<file path="config.mk">
export PLATFORM = ihp-sg13g2
export DESIGN_NAME = scan_chain_capture
export DESIGN_NICKNAME = d
export VERILOG_FILES = /design/src/rtl/scan_pkg.sv /design/src/rtl/sync_edge.sv /design/src/rtl/scan_chain_capture.sv
export SDC_FILE = /design/constraint.sdc
export NUM_CORES = 1
export LEC_CHECK = 0
export BUFFER_PORTS_ARGS = -buffer_cell sg13g2_buf_2
export CAP_MARGIN = 10
export CORE_MARGIN = 20
export CORE_UTILIZATION = 50
export DETAILED_ROUTE_END_ITERATION = 7
export GPL_TIMING_DRIVEN = 0
export PLACE_DENSITY = 0.76
export SYNTH_ARGS = -nofsm -noshare
export SYNTH_HDL_FRONTEND = slang
export SYNTH_SLANG_ARGS = --single-unit
</file>
<file path="constraint.sdc">
create_clock -name clk -period 2.6 [get_ports clk]
set_clock_uncertainty 0.05 [all_clocks]
set_input_delay 0.52 -clock clk [delete_from_list [all_inputs] [get_ports clk]]
set_output_delay 0.52 -clock clk [all_outputs]
set_load 0.005 [all_outputs]
</file>
<file path="src/rtl/scan_pkg.sv">
// Shared definitions for the scan-chain driver and capture blocks.
//   cap_state_t   - capture FSM states
//   drv_state_t   - scan driver FSM encodings, kept here so both ends agree
//   DEF_CHAIN_LEN - default chain length
package scan_pkg;

    localparam int DEF_CHAIN_LEN = 8;

    typedef enum logic [2:0] {
        ST_IDLE     = 3'd0,
        ST_WAIT_RST = 3'd1,
        ST_WAIT_REL = 3'd2,
        ST_SHIFT    = 3'd3,
        ST_DONE     = 3'd4
    } cap_state_t;

    typedef enum logic [1:0] {
        DRV_IDLE  = 2'd0,
        DRV_RESET = 2'd1,
        DRV_SHIFT = 2'd2,
        DRV_DONE  = 2'd3
    } drv_state_t;

endpackage

</file>
<file path="src/rtl/sync_edge.sv">
// N-flop synchroniser with a rising-edge strobe.
//   clk, rst_n - system clock, async active-low reset
//   d          - asynchronous input
//   q          - synchronised level
//   rise       - one-cycle strobe when q goes 0 -> 1
module sync_edge #(
    parameter int STAGES = 2
) (
    input  logic clk,
    input  logic rst_n,
    input  logic d,
    output logic q,
    output logic rise
);

    logic [STAGES-1:0] sync_q;
    logic              q_prev;

    always_ff @(posedge clk or negedge rst_n) begin
        if (!rst_n) begin
            sync_q <= '0;
            q_prev <= 1'b0;
        end else begin
            sync_q <= {sync_q[STAGES-2:0], d};
            q_prev <= sync_q[STAGES-1];
        end
    end

    assign q    = sync_q[STAGES-1];
    assign rise = sync_q[STAGES-1] & ~q_prev;

endmodule

</file>
<file path="src/rtl/scan_chain_capture.sv">
// Receive stage for the test scan chain: deserialises dout on synchronised
// scan_clk rising edges, then compares against a golden pattern.
//   arm/expected        - start a capture (accepted only when idle)
//   scan_clk/scan_rst/dout - asynchronous chain signals from the driver
//   busy/done           - run in progress / one-cycle result strobe
//   captured/pass/mismatch_cnt/timeout - results, held until next arm
//
// state       | meaning
// ST_IDLE     | waiting for arm
// ST_WAIT_RST | waiting for chain reset assertion
// ST_WAIT_REL | waiting for chain reset release
// ST_SHIFT    | capturing one bit per scan_clk rise, timeout running
// ST_DONE     | one cycle: register results, pulse done
module scan_chain_capture
    import scan_pkg::*;
#(
    parameter int CHAIN_LEN   = DEF_CHAIN_LEN,
    parameter int SYNC_STAGES = 2,
    parameter int TIMEOUT     = 1024
) (
    input  logic                           clk,
    input  logic                           rst_n,
    input  logic                           arm,
    input  logic [CHAIN_LEN-1:0]           expected,
    input  logic                           scan_clk,
    input  logic                           scan_rst,
    input  logic                           dout,
    output logic                           busy,
    output logic                           done,
    output logic [CHAIN_LEN-1:0]           captured,
    output logic                           pass,
    output logic [$clog2(CHAIN_LEN+1)-1:0] mismatch_cnt,
    output logic                           timeout
);

    localparam int CW = (CHAIN_LEN > 1) ? $clog2(CHAIN_LEN) : 1;
    localparam int MW = $clog2(CHAIN_LEN + 1);
    localparam int TW = (TIMEOUT > 1) ? $clog2(TIMEOUT) : 1;
    localparam logic [CW-1:0] LAST_BIT = CW'(CHAIN_LEN - 1);
    localparam logic [TW-1:0] TMO_LAST = TW'(TIMEOUT - 1);

    cap_state_t             state, state_nx;
    logic [CHAIN_LEN-1:0]   expected_q;
    logic [CW-1:0]          bit_cnt;
    logic [TW-1:0]          tmo_cnt;
    logic                   tmo_flag;
    logic [MW-1:0]          mism_nx;

    logic sc_q_unused, sc_rise;
    logic rst_s, rst_rise_unused;
    logic dout_s, dout_rise_unused;

    sync_edge #(.STAGES(SYNC_STAGES)) u_sync_sclk (
        .clk(clk), .rst_n(rst_n), .d(scan_clk), .q(sc_q_unused), .rise(sc_rise)
    );
    sync_edge #(.STAGES(SYNC_STAGES)) u_sync_srst (
        .clk(clk), .rst_n(rst_n), .d(scan_rst), .q(rst_s), .rise(rst_rise_unused)
    );
    sync_edge #(.STAGES(SYNC_STAGES)) u_sync_dout (
        .clk(clk), .rst_n(rst_n), .d(dout), .q(dout_s), .rise(dout_rise_unused)
    );

    always_ff @(posedge clk or negedge rst_n) begin
        if (!rst_n) state <= ST_IDLE;
        else        state <= state_nx;
    end

    always_comb begin
        state_nx = state;
        case (state)
            ST_IDLE:     if (arm) state_nx = ST_WAIT_RST;
            ST_WAIT_RST: if (rst_s) state_nx = ST_WAIT_REL;
            ST_WAIT_REL: if (!rst_s) state_nx = ST_SHIFT;
            ST_SHIFT: begin
                // A chain reset restarts the run and outranks everything else.
                if (rst_s)                                  state_nx = ST_WAIT_REL;
                else if (sc_rise && bit_cnt == LAST_BIT)    state_nx = ST_DONE;
                else if (!sc_rise && tmo_cnt == TMO_LAST)   state_nx = ST_DONE;
            end
            ST_DONE:     state_nx = ST_IDLE;
            default:     state_nx = ST_IDLE;
        endcase
    end

    always_comb begin
        mism_nx = '0;
        for (int i = 0; i < CHAIN_LEN; i++)
            mism_nx = mism_nx + MW'(captured[i] ^ expected_q[i]);
    end

    always_ff @(posedge clk or negedge rst_n) begin
        if (!rst_n) begin
            expected_q   <= '0;
            captured     <= '0;
            bit_cnt      <= '0;
            tmo_cnt      <= '0;
            tmo_flag     <= 1'b0;
            busy         <= 1'b0;
            done         <= 1'b0;
            pass         <= 1'b0;
            mismatch_cnt <= '0;
            timeout      <= 1'b0;
        end else begin
            done <= 1'b0;
            case (state)
                ST_IDLE: begin
                    if (arm) begin
                        expected_q   <= expected;
                        captured     <= '0;
                        bit_cnt      <= '0;
                        tmo_flag     <= 1'b0;
                        busy         <= 1'b1;
                        pass         <= 1'b0;
                        mismatch_cnt <= '0;
                        timeout      <= 1'b0;
                    end
                end
                ST_WAIT_REL: tmo_cnt <= '0;
                ST_SHIFT: begin
                    if (rst_s) begin
                        captured <= '0;
                        bit_cnt  <= '0;
                        tmo_cnt  <= '0;
                    end else if (sc_rise) begin
                        captured[bit_cnt] <= dout_s;
                        if (bit_cnt != LAST_BIT) bit_cnt <= bit_cnt + CW'(1);
                        tmo_cnt <= '0;
                    end else if (tmo_cnt == TMO_LAST) begin
                        tmo_flag <= 1'b1;
                    end else begin
                        tmo_cnt <= tmo_cnt + TW'(1);
                    end
                end
                ST_DONE: begin
                    pass         <= !tmo_flag && (captured == expected_q);
                    mismatch_cnt <= mism_nx;
                    timeout      <= tmo_flag;
                    done         <= 1'b1;
                    busy         <= 1'b0;
                end
                default: ;
            endcase
        end
    end

endmodule

</file>
After elaboration in Yosys (flattened, before gate mapping)
Cells that the tools add are included. W data, S select, Z words.

Memories kept: 0. Logic and storage cells: 106. Input bits: 14. Flip-flop bits (word level): 48. Memory bits (writable): 0. Bits in latches: 0. Bits in read-only memories: 0.

Reduce and logical (&&, ||, !) cells: 17. Add/sub/neg operators: 9. Equal/unequal tests: 18. $mul: 0. Order comparisons: 2. Bitwise logic cells: 10. Shift-type cells: 0. Divide/modulo/power cells: 0. Multiplexer cells: 35.

Operators with widths (number): $mux W10 (3); $mux W3 (10); $mux W8 (3); $pmux W10 S2 (1); $add A4 B1 Y4 (4); $pmux W8 S2 (1); $pmux W3 S4 (1); $add A10 B1 Y10 const B (1); $eq A10 B10 Y1 const B (1); $ne A2 B2 Y1 const B (5); $bwmux W8 (1); $eq A8 B8 Y1 (1); $ne A4 B3 Y1 const B (2); $pmux W1 S2 (4); $pmux W4 S2 (1); $reduce_and A4 Y1 (2); $xor A1 B1 Y1 (8); $mux W1 (7); $eq A3 B2 Y1 const B (2); $eq A3 B3 Y1 const B (2); $ne A3 B2 Y1 const B (2); $pmux W3 S2 (1); $reduce_and A2 Y1 (3); $reduce_bool A2 Y1 (3); 18 further kinds (22).

Depth between registers and ports, before layout
Gate-level depths: netlist of run 1.

Depth in word-level cells: 9. Mapped depth: 8. Depth with buffers taken out: 7.

Hierarchy
A second synthesis of run 1 with hierarchy kept.

Cells, all modules: 261. Area total of the unflattened synthesis: 4512.0 um^2.

Modules (own cells, without submodules): scan_chain_capture (seq. area each 2008.5 um^2, area each 4033.0 um^2, cells each 249, times used 1); sync_edge (seq. area each 147.0 um^2, area each 159.7 um^2, cells each 4, times used 3).

Worst setup path after synthesis of run 1
OpenSTA, ideal clock, no wires.

Path type: in2reg. Start: in arm. End: reg captured[3]. Data required time: 2433 ps. Data arrival time: 1283 ps. Stages: 6. Slack: 1151 ps. Cell sequence: nand2_1 a21oi_2 nand4_1 nand2b_1 nor3_1 a21o_1.

Word-level cells in the longest chain between the ends: 2.

Ends and longest elaborated chain: start, declared (line scan_chain_capture.sv:23) `input logic arm,`; $ne A2 B2 Y1 (no line); $reduce_and A3 Y1 (no line); end signal, assigned by index (line scan_chain_capture.sv:125) `captured[bit_cnt] <= dout_s;`; end, declared (line scan_chain_capture.sv:30) `output logic [CHAIN_LEN-1:0] captured,`.

No other way between the ends. A chain may end at the register's enable or synchronous reset.

Worst setup path in the final report of run 1
Start: reg state[2]. End: reg tmo_cnt[5].

Word-level cells in the longest chain between the ends: 3. Elaborated cells between the ends (all ways): 6. Those cells by class: eq/ne: 3; mux: 1; reduce/logical: 2.

Ends and longest elaborated chain: start, declared (line scan_chain_capture.sv:42) `cap_state_t state, state_nx;`; start signal, assigned (line scan_chain_capture.sv:65) `else state <= state_nx;`; $eq A3 B2 Y1 (line scan_chain_capture.sv:105) `case (state)`; $ne A4 B3 Y1 (no line) / $reduce_bool A2 Y1 (equally long branches); $reduce_and A2 Y1 (no line); end signal, assigned (line scan_chain_capture.sv:131) `tmo_cnt <= tmo_cnt + TW'(1);`; end, declared (line scan_chain_capture.sv:45) `logic [TW-1:0] tmo_cnt;`.

Parallel ways exist; a longest one is shown, timed or not.

==> flow_summary.toml, run 1 <==
[floorplanning]
core_sq_um = 8670
die_w_um = 136
core.rowCount = 24
num_tap_cells = 0
start_util_pct = 53.2
fp.dieArea_sq_um = 18500
die_h_um = 136
io-pin-count = 30

[synthesis]
synth_seq_area_share_pct = 51.0
ys_top_cells_by_area = "dfrbpq_1 51%, o21ai_1 7.7%, nand2_1 5.5%"
synth.top_cell.area_share_pct = 51.0
yosys.area.top_type = "dfrbpq_1"
netlist_area_sq_um = 4610
ys_ff_latch = 48
synth_ff_type = "dfrbpq_1"
ys_warn_count = 1
syn-mean-instance-area_sq_um = 16.5
syn_inst = 279
syn-num-nets = 293
synth_most_common_cell = "dfrbpq_1"
ys_types = 33
ys_top_cells_by_count = "48 x dfrbpq_1, 39 x o21ai_1, 35 x nand2_1, 25 x nor2_1, 20 x a21oi_1"

[hold_path]
min_path_type = "reg -> reg"
min_from = "u_sync_dout.sync_q[0]$_DFF_PN0_"

[place]
dpl.hpwl_mm = 6.35
routabilityCongestion = 0.478
dpl_cell_area_sq_um = 4980
port_buffers = 29

[route]
wl_mm = 8.08
dr_wl_metal4_um = 81
wire_per_inst_um = 24.4
vias_per_cell = 6.38
wl_metal3_mm = 3.31
routed.top_layer = "Metal4"
drc_errors = 0
vias = 2111
wirelength_metal2_mm = 4.69
dr.pass1.iters = 4
ant_nets = 0
drt_iter0_drc = 129

[sta]
timing.fmax_mhz = 576
tightest_slew_ps = 345
rsz0062_at_grt = "false"
fin_crit_sh_pct = 66.8
fin_crit_ps = 1740
drv_slew = 0
hold_viol = 0
slew_headroom_pct = 86.2
setup_viol = 0
drv_fanout = 0
setup_tns_ps = 0

[setup_path]
start_kind = "flop"
worst_setup_path_end_kind = "flop"
path_max_fanout = 8
r2r_start = "state[2]$_DFFE_PN0P_"
required_ps = 2650
crit_start = "state[2]$_DFFE_PN0P_"
crit_arrival_ps = 1790
criticalPathCategory = "reg -> reg"

[cts]
cts_root_buf = "buf_4"
cts_setup_buffers = 0
clockBufferDepth = 2
cts_sinks = 48
cts_tree = "built"
cts_buffers = 9
h-tree-depth = 3
clk_latency_ps = 230
clk_pin_slew_ps = 50
hold_buffers = 0
cts_resized = 0

[global_routing]
grt_pass1_vias = 2146
antenna_found_initial = 0
grt_max_degree = 9
grt_overflow = 0
track_usage_pct = 6.31
grt_pass1_wl_mm = 13.0

[final_layout]
syn_to_final_growth_pct = 10.7
antennaDiodeCount = 0
postLayoutCellArea_sq_um = 5110
nets = 347
drive_gt1_share_pct = 14.2
finalCoreUtilization_pct = 58.9

[power_and_ir_drop]
pwr_density_cell_nw_per_um2 = 498
total_power_mw = 2.54
power.leakage_nw = 246
irDropWorstVdd_v = 0.00519

[status]
outcome = "finished clean"

[run]
drv_cap = 0
-- logic make-up (layout without fill, tap and decap cells) --
family	after synthesis	count (layout)	share of synthesized area, %
flip-flops	48	48	51.0
multiplexers	11	11	4.37
AND/OR/NAND/NOR	107	107	20.2
XOR/XNOR	21	21	6.61
AO/OA/AOI/OAI	72	72	15.0
buffers and inverters	20	72	2.83
-- stage by stage --
stage / setup WS, ps / instances / hold slack [ps]
global route: 712 / 331 / 155
floorplan: 1150 / 279 / 134
detailed placement: 868 / 322 / 137
CTS: 879 / 331 / 150
global placement: 871 / 308 / 134
finish: 863 / 331 / 149
-- worst max-delay path, cell delays in order (launching register included) --
cell and delay, ps:
dfrbpq_1 180, buf_4 90, nand2b_2 160, nor3_2 110, buf_1 180, nand2b_1 130, buf_2 120, buf_1 140
o21ai_1 260, o21ai_1 130, o21ai_1 50
-- routing by layer --
metal / global-route usage (%) / vias up
Metal5: 0 / -
Metal4: 0 / 0
Metal3: 9.27 / 26
Metal2: 16.9 / 970
Metal1: - / 1115
-- path summary, 6_finish.rpt --
path,slack [ps],cells after the start,end
worst min-delay path,150,0,u_sync_dout.sync_q[1]$_DFF_PN0_
worst max register to register,860,10,tmo_cnt[5]$_DFFE_PN0P_
min in group asynchronous,610,2,mismatch_cnt[2]$_DFFE_PN0P_
worst min register to register,150,0,u_sync_dout.sync_q[1]$_DFF_PN0_
worst max-delay path,860,10,tmo_cnt[5]$_DFFE_PN0P_
max in group asynchronous,1350,4,busy$_DFFE_PN0P_
-- placed cells by master, fill, tap and decap left out, types with 2 or more instances in the layout --
| cell type | synthesis | final |
|---|---|---|
| nand3_1 | 10 | 10 |
| and2_1 | 7 | 7 |
| a21oi_2 | 2 | 2 |
| nor3_1 | 4 | 4 |
| nand2_1 | 35 | 35 |
| xor2_1 | 10 | 10 |
| a21oi_1 | 20 | 20 |
| nor3_2 | 2 | 2 |
| mux2_1 | 10 | 10 |
| buf_4 | 1 | 10 |
| o21ai_1 | 39 | 39 |
| dfrbpq_1 | 48 | 48 |
| nor2b_1 | 2 | 2 |
| a21o_1 | 3 | 3 |
| inv_1 | 13 | 13 |
| buf_1 | 5 | 19 |
| buf_2 | 1 | 30 |
| nor4_1 | 3 | 3 |
| a22oi_1 | 7 | 7 |
| nand4_1 | 7 | 7 |
| or4_1 | 2 | 2 |
| nand2b_1 | 3 | 3 |
| xnor2_1 | 11 | 11 |
| nor2_1 | 25 | 25 |
-- flip-flops by register name, summed over array words and instances (netlist names), 2 cells and up --
name	cells
u_sync_dout.sync_q	2
expected_q	8
u_sync_sclk.sync_q	2
tmo_cnt	10
bit_cnt	3
state	3
captured	8
u_sync_srst.sync_q	2
mismatch_cnt	4
-- power by group --
part	switching, mW	internal (mW)	total [mW]
Sequential	0.0773	1.18	1.26
Combinational	0.585	0.415	1.00
Clock	0.155	0.127	0.283
-- final cells by class --
| type | count | area [sq um] |
|---|---|---|
| clock buffers | 9 | 131 |
| inverters | 13 | 70.8 |
| flip-flops and latches | 48 | 2350 |
| multi-input cells | 211 | 2130 |
| plain buffers | 7 | 59.9 |
| fillers | 472 | 3560 |
| repair buffers | 43 | 365 |
Power figures use the tool's default switching activity.
==> run 2: changes to the inputs <==
--- a/config.mk
+++ b/config.mk
@@ -11,7 +11,7 @@
 export CORE_UTILIZATION = 50
 export DETAILED_ROUTE_END_ITERATION = 7
 export GPL_TIMING_DRIVEN = 0
-export PLACE_DENSITY = 0.76
+export PLACE_DENSITY = 0.79
 export SYNTH_ARGS = -nofsm -noshare
 export SYNTH_HDL_FRONTEND = slang
 export SYNTH_SLANG_ARGS = --single-unit
==> constraint.sdc (replaced) <==
create_clock -name clk -period 1.55 [get_ports clk]
set_clock_uncertainty 0.05 [all_clocks]
set_input_delay 0.31 -clock clk [delete_from_list [all_inputs] [get_ports clk]]
set_output_delay 0.31 -clock clk [all_outputs]
set_load 0.005 [all_outputs]
==> run 2 against run 1 <==
Compared with the run above: cell count up 8.2%; worst setup slack worse by 820 ps; critical path depth down 2; fmax up 16%; non-clock buffer count up 27; critical path type unchanged; largest cell class unchanged; largest power group unchanged.
==> flow_summary.toml, run 2 (synthesis gave the netlist of run 1 again) <==
[status]
outcome = "finished clean"

[sta]
tightest_slew_ps = 339
timing.final.ws_setup_ps = 48.4
fin_crit_sh_pct = 96.9
drv_slew = 0
drv_fanout = 0
timing.fmax_mhz = 666
setup_viol = 0
fin_crit_ps = 1500
hold_viol = 0
whs_ps = 116
slew_headroom_pct = 86.5

[global_routing]
antenna_found_initial = 0
grt_pass1_wl_mm = 12.8
track_usage_pct = 6.26
grt_pass1_vias = 2082
grt_overflow = 0
grt_max_degree = 9

[final_layout]
mostFrequentLayoutCells = "44 x dfrbpq_1, 39 x o21ai_1, 38 x buf_1, 35 x nand2_1, 35 x buf_2"
drive_gt1_share_pct = 17.9
nets = 374
regMostFlops = "tmo_cnt"
largest_reg_flops = 10
nFillCells = 449
antennaDiodeCount = 0
final_common_cell = "dfrbpq_1"
syn_to_final_growth_pct = 16.6
finalCoreUtilization_pct = 62.0
top_regs = "tmo_cnt (10), captured (8), expected_q (8)"

[floorplanning]
die_h_um = 136
core.rowCount = 24
io-pin-count = 30
start_util_pct = 53.2
num_tap_cells = 0
core_sq_um = 8670
fp.dieArea_sq_um = 18500
die_w_um = 136

[power_and_ir_drop]
total_power_mw = 4.58
irDropWorstVdd_v = 0.00619
power.leakage_nw = 235
pwr_density_cell_nw_per_um2 = 851

[route]
wl_mm = 8.41
drt_iter0_drc = 154
dr.pass1.iters = 4
wire_per_inst_um = 23.5
vias_per_cell = 6.46
vias = 2311
ant_nets = 0
drc_errors = 0

[hold_path]
min_path_type = "in -> reg"

[setup_path]
criticalPathCategory = "reg -> reg"
crit_arrival_ps = 1570
start_kind = "flop"
worst_setup_path_end_kind = "flop"
path_max_fanout = 7
required_ps = 1620

[cts]
cts_buffers = 9
cts_root_buf = "buf_4"
clockBufferDepth = 2
cts_sinks = 48
clk_pin_slew_ps = 50
clk_latency_ps = 230
h-tree-depth = 3
cts_tree = "built"
hold_buffers = 0

[run]
drv_cap = 0

[place]
port_buffers = 29
place_ws_ps = -151
dpl.hpwl_mm = 5.90
routabilityCongestion = 0.477
-- run 2: cell types whose count changed in the layout (fill, tap and decap cells not counted), sizes merged --
cell	previous run	this run
buf	59	86
-- run 2: area by class of cell --
cell class,instances,area (sq um),area share (%)
Inverter,13,70.8,1.32
Clock buffer,9,131,2.43
Multi-Input combinational cell,211,2160,40.1
Buffer,7,61.7,1.15
Timing Repair Buffer,70,599,11.1
Sequential cell,48,2360,43.9
-- run 2: worst paths after layout --
path | start | to | slack [ps] | cells past startpoint
min reg2reg | u_sync_sclk.sync_q[0]$_DFF_PN0_ | u_sync_sclk.sync_q[1]$_DFF_PN0_ | 140 | 0
max | tmo_cnt[2]$_DFFE_PN0P_ | state[1]$_DFFE_PN0P_ | 50 | 8
min in group asynchronous | rst_n | tmo_cnt[9]$_DFFE_PN0P_ | 440 | 2
max in group asynchronous | rst_n | tmo_cnt[1]$_DFFE_PN0P_ | 730 | 3
min | dout | u_sync_dout.sync_q[0]$_DFF_PN0_ | 120 | 1
max reg2reg | tmo_cnt[2]$_DFFE_PN0P_ | state[1]$_DFFE_PN0P_ | 50 | 8
-- run 2: critical path, cell delays in order, from the launching register on --
cell and delay (ps):
dfrbpq_1 240, nand4_1 200, nor3_2 190, nand4_1 150
buf_2 140, mux2_1 130, a21o_1 140, o21ai_1 100
o21ai_1 60
-- run 2: metal layers --
layer   up-vias  routed length, um  global-route usage [%]
Metal2     1042               4320                    16.6
Metal5        -                 32                       0
Metal4        3                701                   0.517
Metal3       96               3360                    8.96
Metal1     1170                  -                       -
-- run 2: report_power, final --
| group | total (mW) | internal [mW] | switching, mW |
|---|---|---|---|
| registers | 2.12 | 1.99 | 0.132 |
| logic | 1.98 | 0.900 | 1.08 |
| clock network | 0.474 | 0.214 | 0.260 |
-- run 2: metrics by stage --
stage                     instances  TNS, ps  cell area [sq um]
after floorplan                 279        0               4610
after global placement          308    -97.0               4870
after detailed placement        322     -866               4980
after CTS                       339        0               5190
after global routing            358    -88.4               5380
final                           358        0               5380
-- run 2: repair_timing --
| action | CTS | global route |
|---|---|---|
| pin swaps | 7 | 12 |
| setup buffers | 8 | 19 |
| setup endpoints to repair | 11 | 12 |
| resized for setup | 4 | 12 |
==> run 3: changes to the inputs <==
--- a/config.mk
+++ b/config.mk
@@ -12,6 +12,7 @@
 export DETAILED_ROUTE_END_ITERATION = 7
 export GPL_TIMING_DRIVEN = 0
 export PLACE_DENSITY = 0.79
+export RECOVER_POWER = 100
 export SYNTH_ARGS = -nofsm -noshare
 export SYNTH_HDL_FRONTEND = slang
 export SYNTH_SLANG_ARGS = --single-unit
==> run 3 against run 2 <==
Compared with the run above: worst setup slack better by 1.1 ps; core utilization is 0.31 points lower; cell count stayed put; die area stayed put; sequential power hardly changed; critical path depth stayed put; first-iteration DRC count is 3.2% lower; routed wire length is 0.64% lower; sequential cell count stayed put.
==> flow_summary.toml, run 3 (synthesis gave the netlist of run 1 again) <==
[status]
outcome = "finished clean"

[final_layout]
top_regs = "tmo_cnt (10), captured (8), expected_q (8)"
mostFrequentLayoutCells = "52 x buf_1, 45 x dfrbpq_1, 39 x o21ai_1, 35 x nand2_1, 23 x nor2_1"
largest_reg_flops = 10
antennaDiodeCount = 0
syn_to_final_growth_pct = 16.0
final_common_cell = "buf_1"
regMostFlops = "tmo_cnt"
nets = 374
drive_gt1_share_pct = 13.7

[place]
place_ws_ps = -151
dpl.hpwl_mm = 5.90
port_buffers = 29
routabilityCongestion = 0.477

[floorplanning]
core_sq_um = 8670
io-pin-count = 30
die_w_um = 136
die_h_um = 136
fp.dieArea_sq_um = 18500
core.rowCount = 24
num_tap_cells = 0
start_util_pct = 53.2

[cts]
cts_sinks = 48
hold_buffers = 0
cts_root_buf = "buf_4"
clockBufferDepth = 2
cts_buffers = 9
clk_latency_ps = 230
cts_tree = "built"
h-tree-depth = 3
clk_pin_slew_ps = 50

[setup_path]
r2r_cells = 8
worst_setup_path_end_kind = "flop"
path_max_fanout = 7
required_ps = 1610
crit_arrival_ps = 1560
start_kind = "flop"
criticalPathCategory = "reg -> reg"

[sta]
fin_crit_ps = 1500
hold_viol = 0
setup_viol = 0
fin_crit_sh_pct = 96.8
timing.final.ws_setup_ps = 49.5
drv_slew = 0
tightest_slew_ps = 345
drv_fanout = 0
slew_headroom_pct = 86.3
timing.fmax_mhz = 666

[power_and_ir_drop]
power_frac_seq_pct = 46.5
net-switching-power_mw = 1.47
combPwrFrac_pct = 43.2
swShare_pct = 32.2
power_frac_clock_pct = 10.3
pwr_density_cell_nw_per_um2 = 852
power.leakage_nw = 233
total_power_mw = 4.56
irDropWorstVdd_v = 0.00553
intPower_mw = 3.09

[global_routing]
track_usage_pct = 6.26
grt_pass1_wl_mm = 12.8
grt_pass1_vias = 2082
grt_overflow = 0
grt_max_degree = 9
antenna_found_initial = 0

[hold_path]
min_path_type = "in -> reg"
min_delay_path_depth = 1

[route]
dr.pass1.iters = 4
wire_per_inst_um = 23.3
drc_errors = 0
vias_per_cell = 6.42
vias = 2298
ant_nets = 0
wl_mm = 8.36
drt_iter0_drc = 149

[run]
drv_cap = 0
==> run 3: cell types whose count changed in the layout (fill, tap and decap cells not counted) <==
cell and delta:
buf_1 +14, buf_2 -14, dfrbpq_1 +1, dfrbpq_2 -1
==> run 3: final timing paths <==
kind                       slack [ps]                         endpoint                            start
setup / recovery                   50             state[1]$_DFFE_PN0P_           tmo_cnt[2]$_DFFE_PN0P_
hold / removal                    120  u_sync_dout.sync_q[0]$_DFF_PN0_                             dout
setup reg to reg                   50             state[1]$_DFFE_PN0P_           tmo_cnt[2]$_DFFE_PN0P_
hold reg to reg                   150  u_sync_sclk.sync_q[1]$_DFF_PN0_  u_sync_sclk.sync_q[0]$_DFF_PN0_
max in group asynchronous         720           tmo_cnt[1]$_DFFE_PN0P_                            rst_n
min in group asynchronous         450           tmo_cnt[8]$_DFFE_PN0P_                            rst_n
==> run 3: layout make-up <==
class / count / area [sq um]
buffer: 7 / 61.7
fill: 461 / 3320
multi-input combinational: 211 / 2160
inverter: 13 / 70.8
sequential: 48 / 2360
timing repair buffer: 70 / 573
clock buffer: 9 / 131
==> run 3: stage by stage <==
| stage | utilization (%) | TNS, ps | cells | cell area (sq um) | hold WS, ps |
|---|---|---|---|---|---|
| CTS | 59.9 | 0 | 339 | 5190 | 101 |
| global route | 61.7 | -86.2 | 358 | 5350 | 84.2 |
| floorplan | - | 0 | 279 | 4610 | 134 |
| detailed placement | 57.4 | -866 | 322 | 4980 | 136 |
| finish | 61.7 | 0 | 358 | 5350 | 118 |
| global placement | 56.2 | -97.0 | 308 | 4870 | 135 |
==> run 3: what timing repair did <==
action | CTS | global route
pin swaps | 7 | 12
setup buffers | 8 | 19
gates cloned | 0 | 0
setup endpoints to repair | 11 | 12
resized for setup | 4 | 12
==> run 3: power groups by stage <==
stage,registers [mW],clock network (mW),logic [mW]
3_3_place_gp,2.13,0,1.56
2_1_floorplan,2.11,0,1.28
3_5_place_dp,2.14,0,1.62
5_1_grt,2.14,0.536,2.13
6_report,2.12,0.471,1.97
4_1_cts,2.12,0.490,1.76
==> run 3: routing by layer <==
layer / routed length (um) / vias up / global-route usage, % / part of all wire [%]
Metal1: - / 1170 / - / -
Metal2: 4210 / 1034 / 16.6 / 50
Metal3: 3380 / 94 / 8.96 / 40
Metal4: 774 / 0 / 0.517 / 9.3
Metal5: 0 / - / 0 / 0
==> run 3: critical path, stage by stage, from the launching register on <==
cell,delay [ps]
dfrbpq_1,240
nand4_1,200
nor3_2,190
nand4_1,150
buf_2,140
mux2_1,130
a21o_1,140
o21ai_1,100
o21ai_1,60
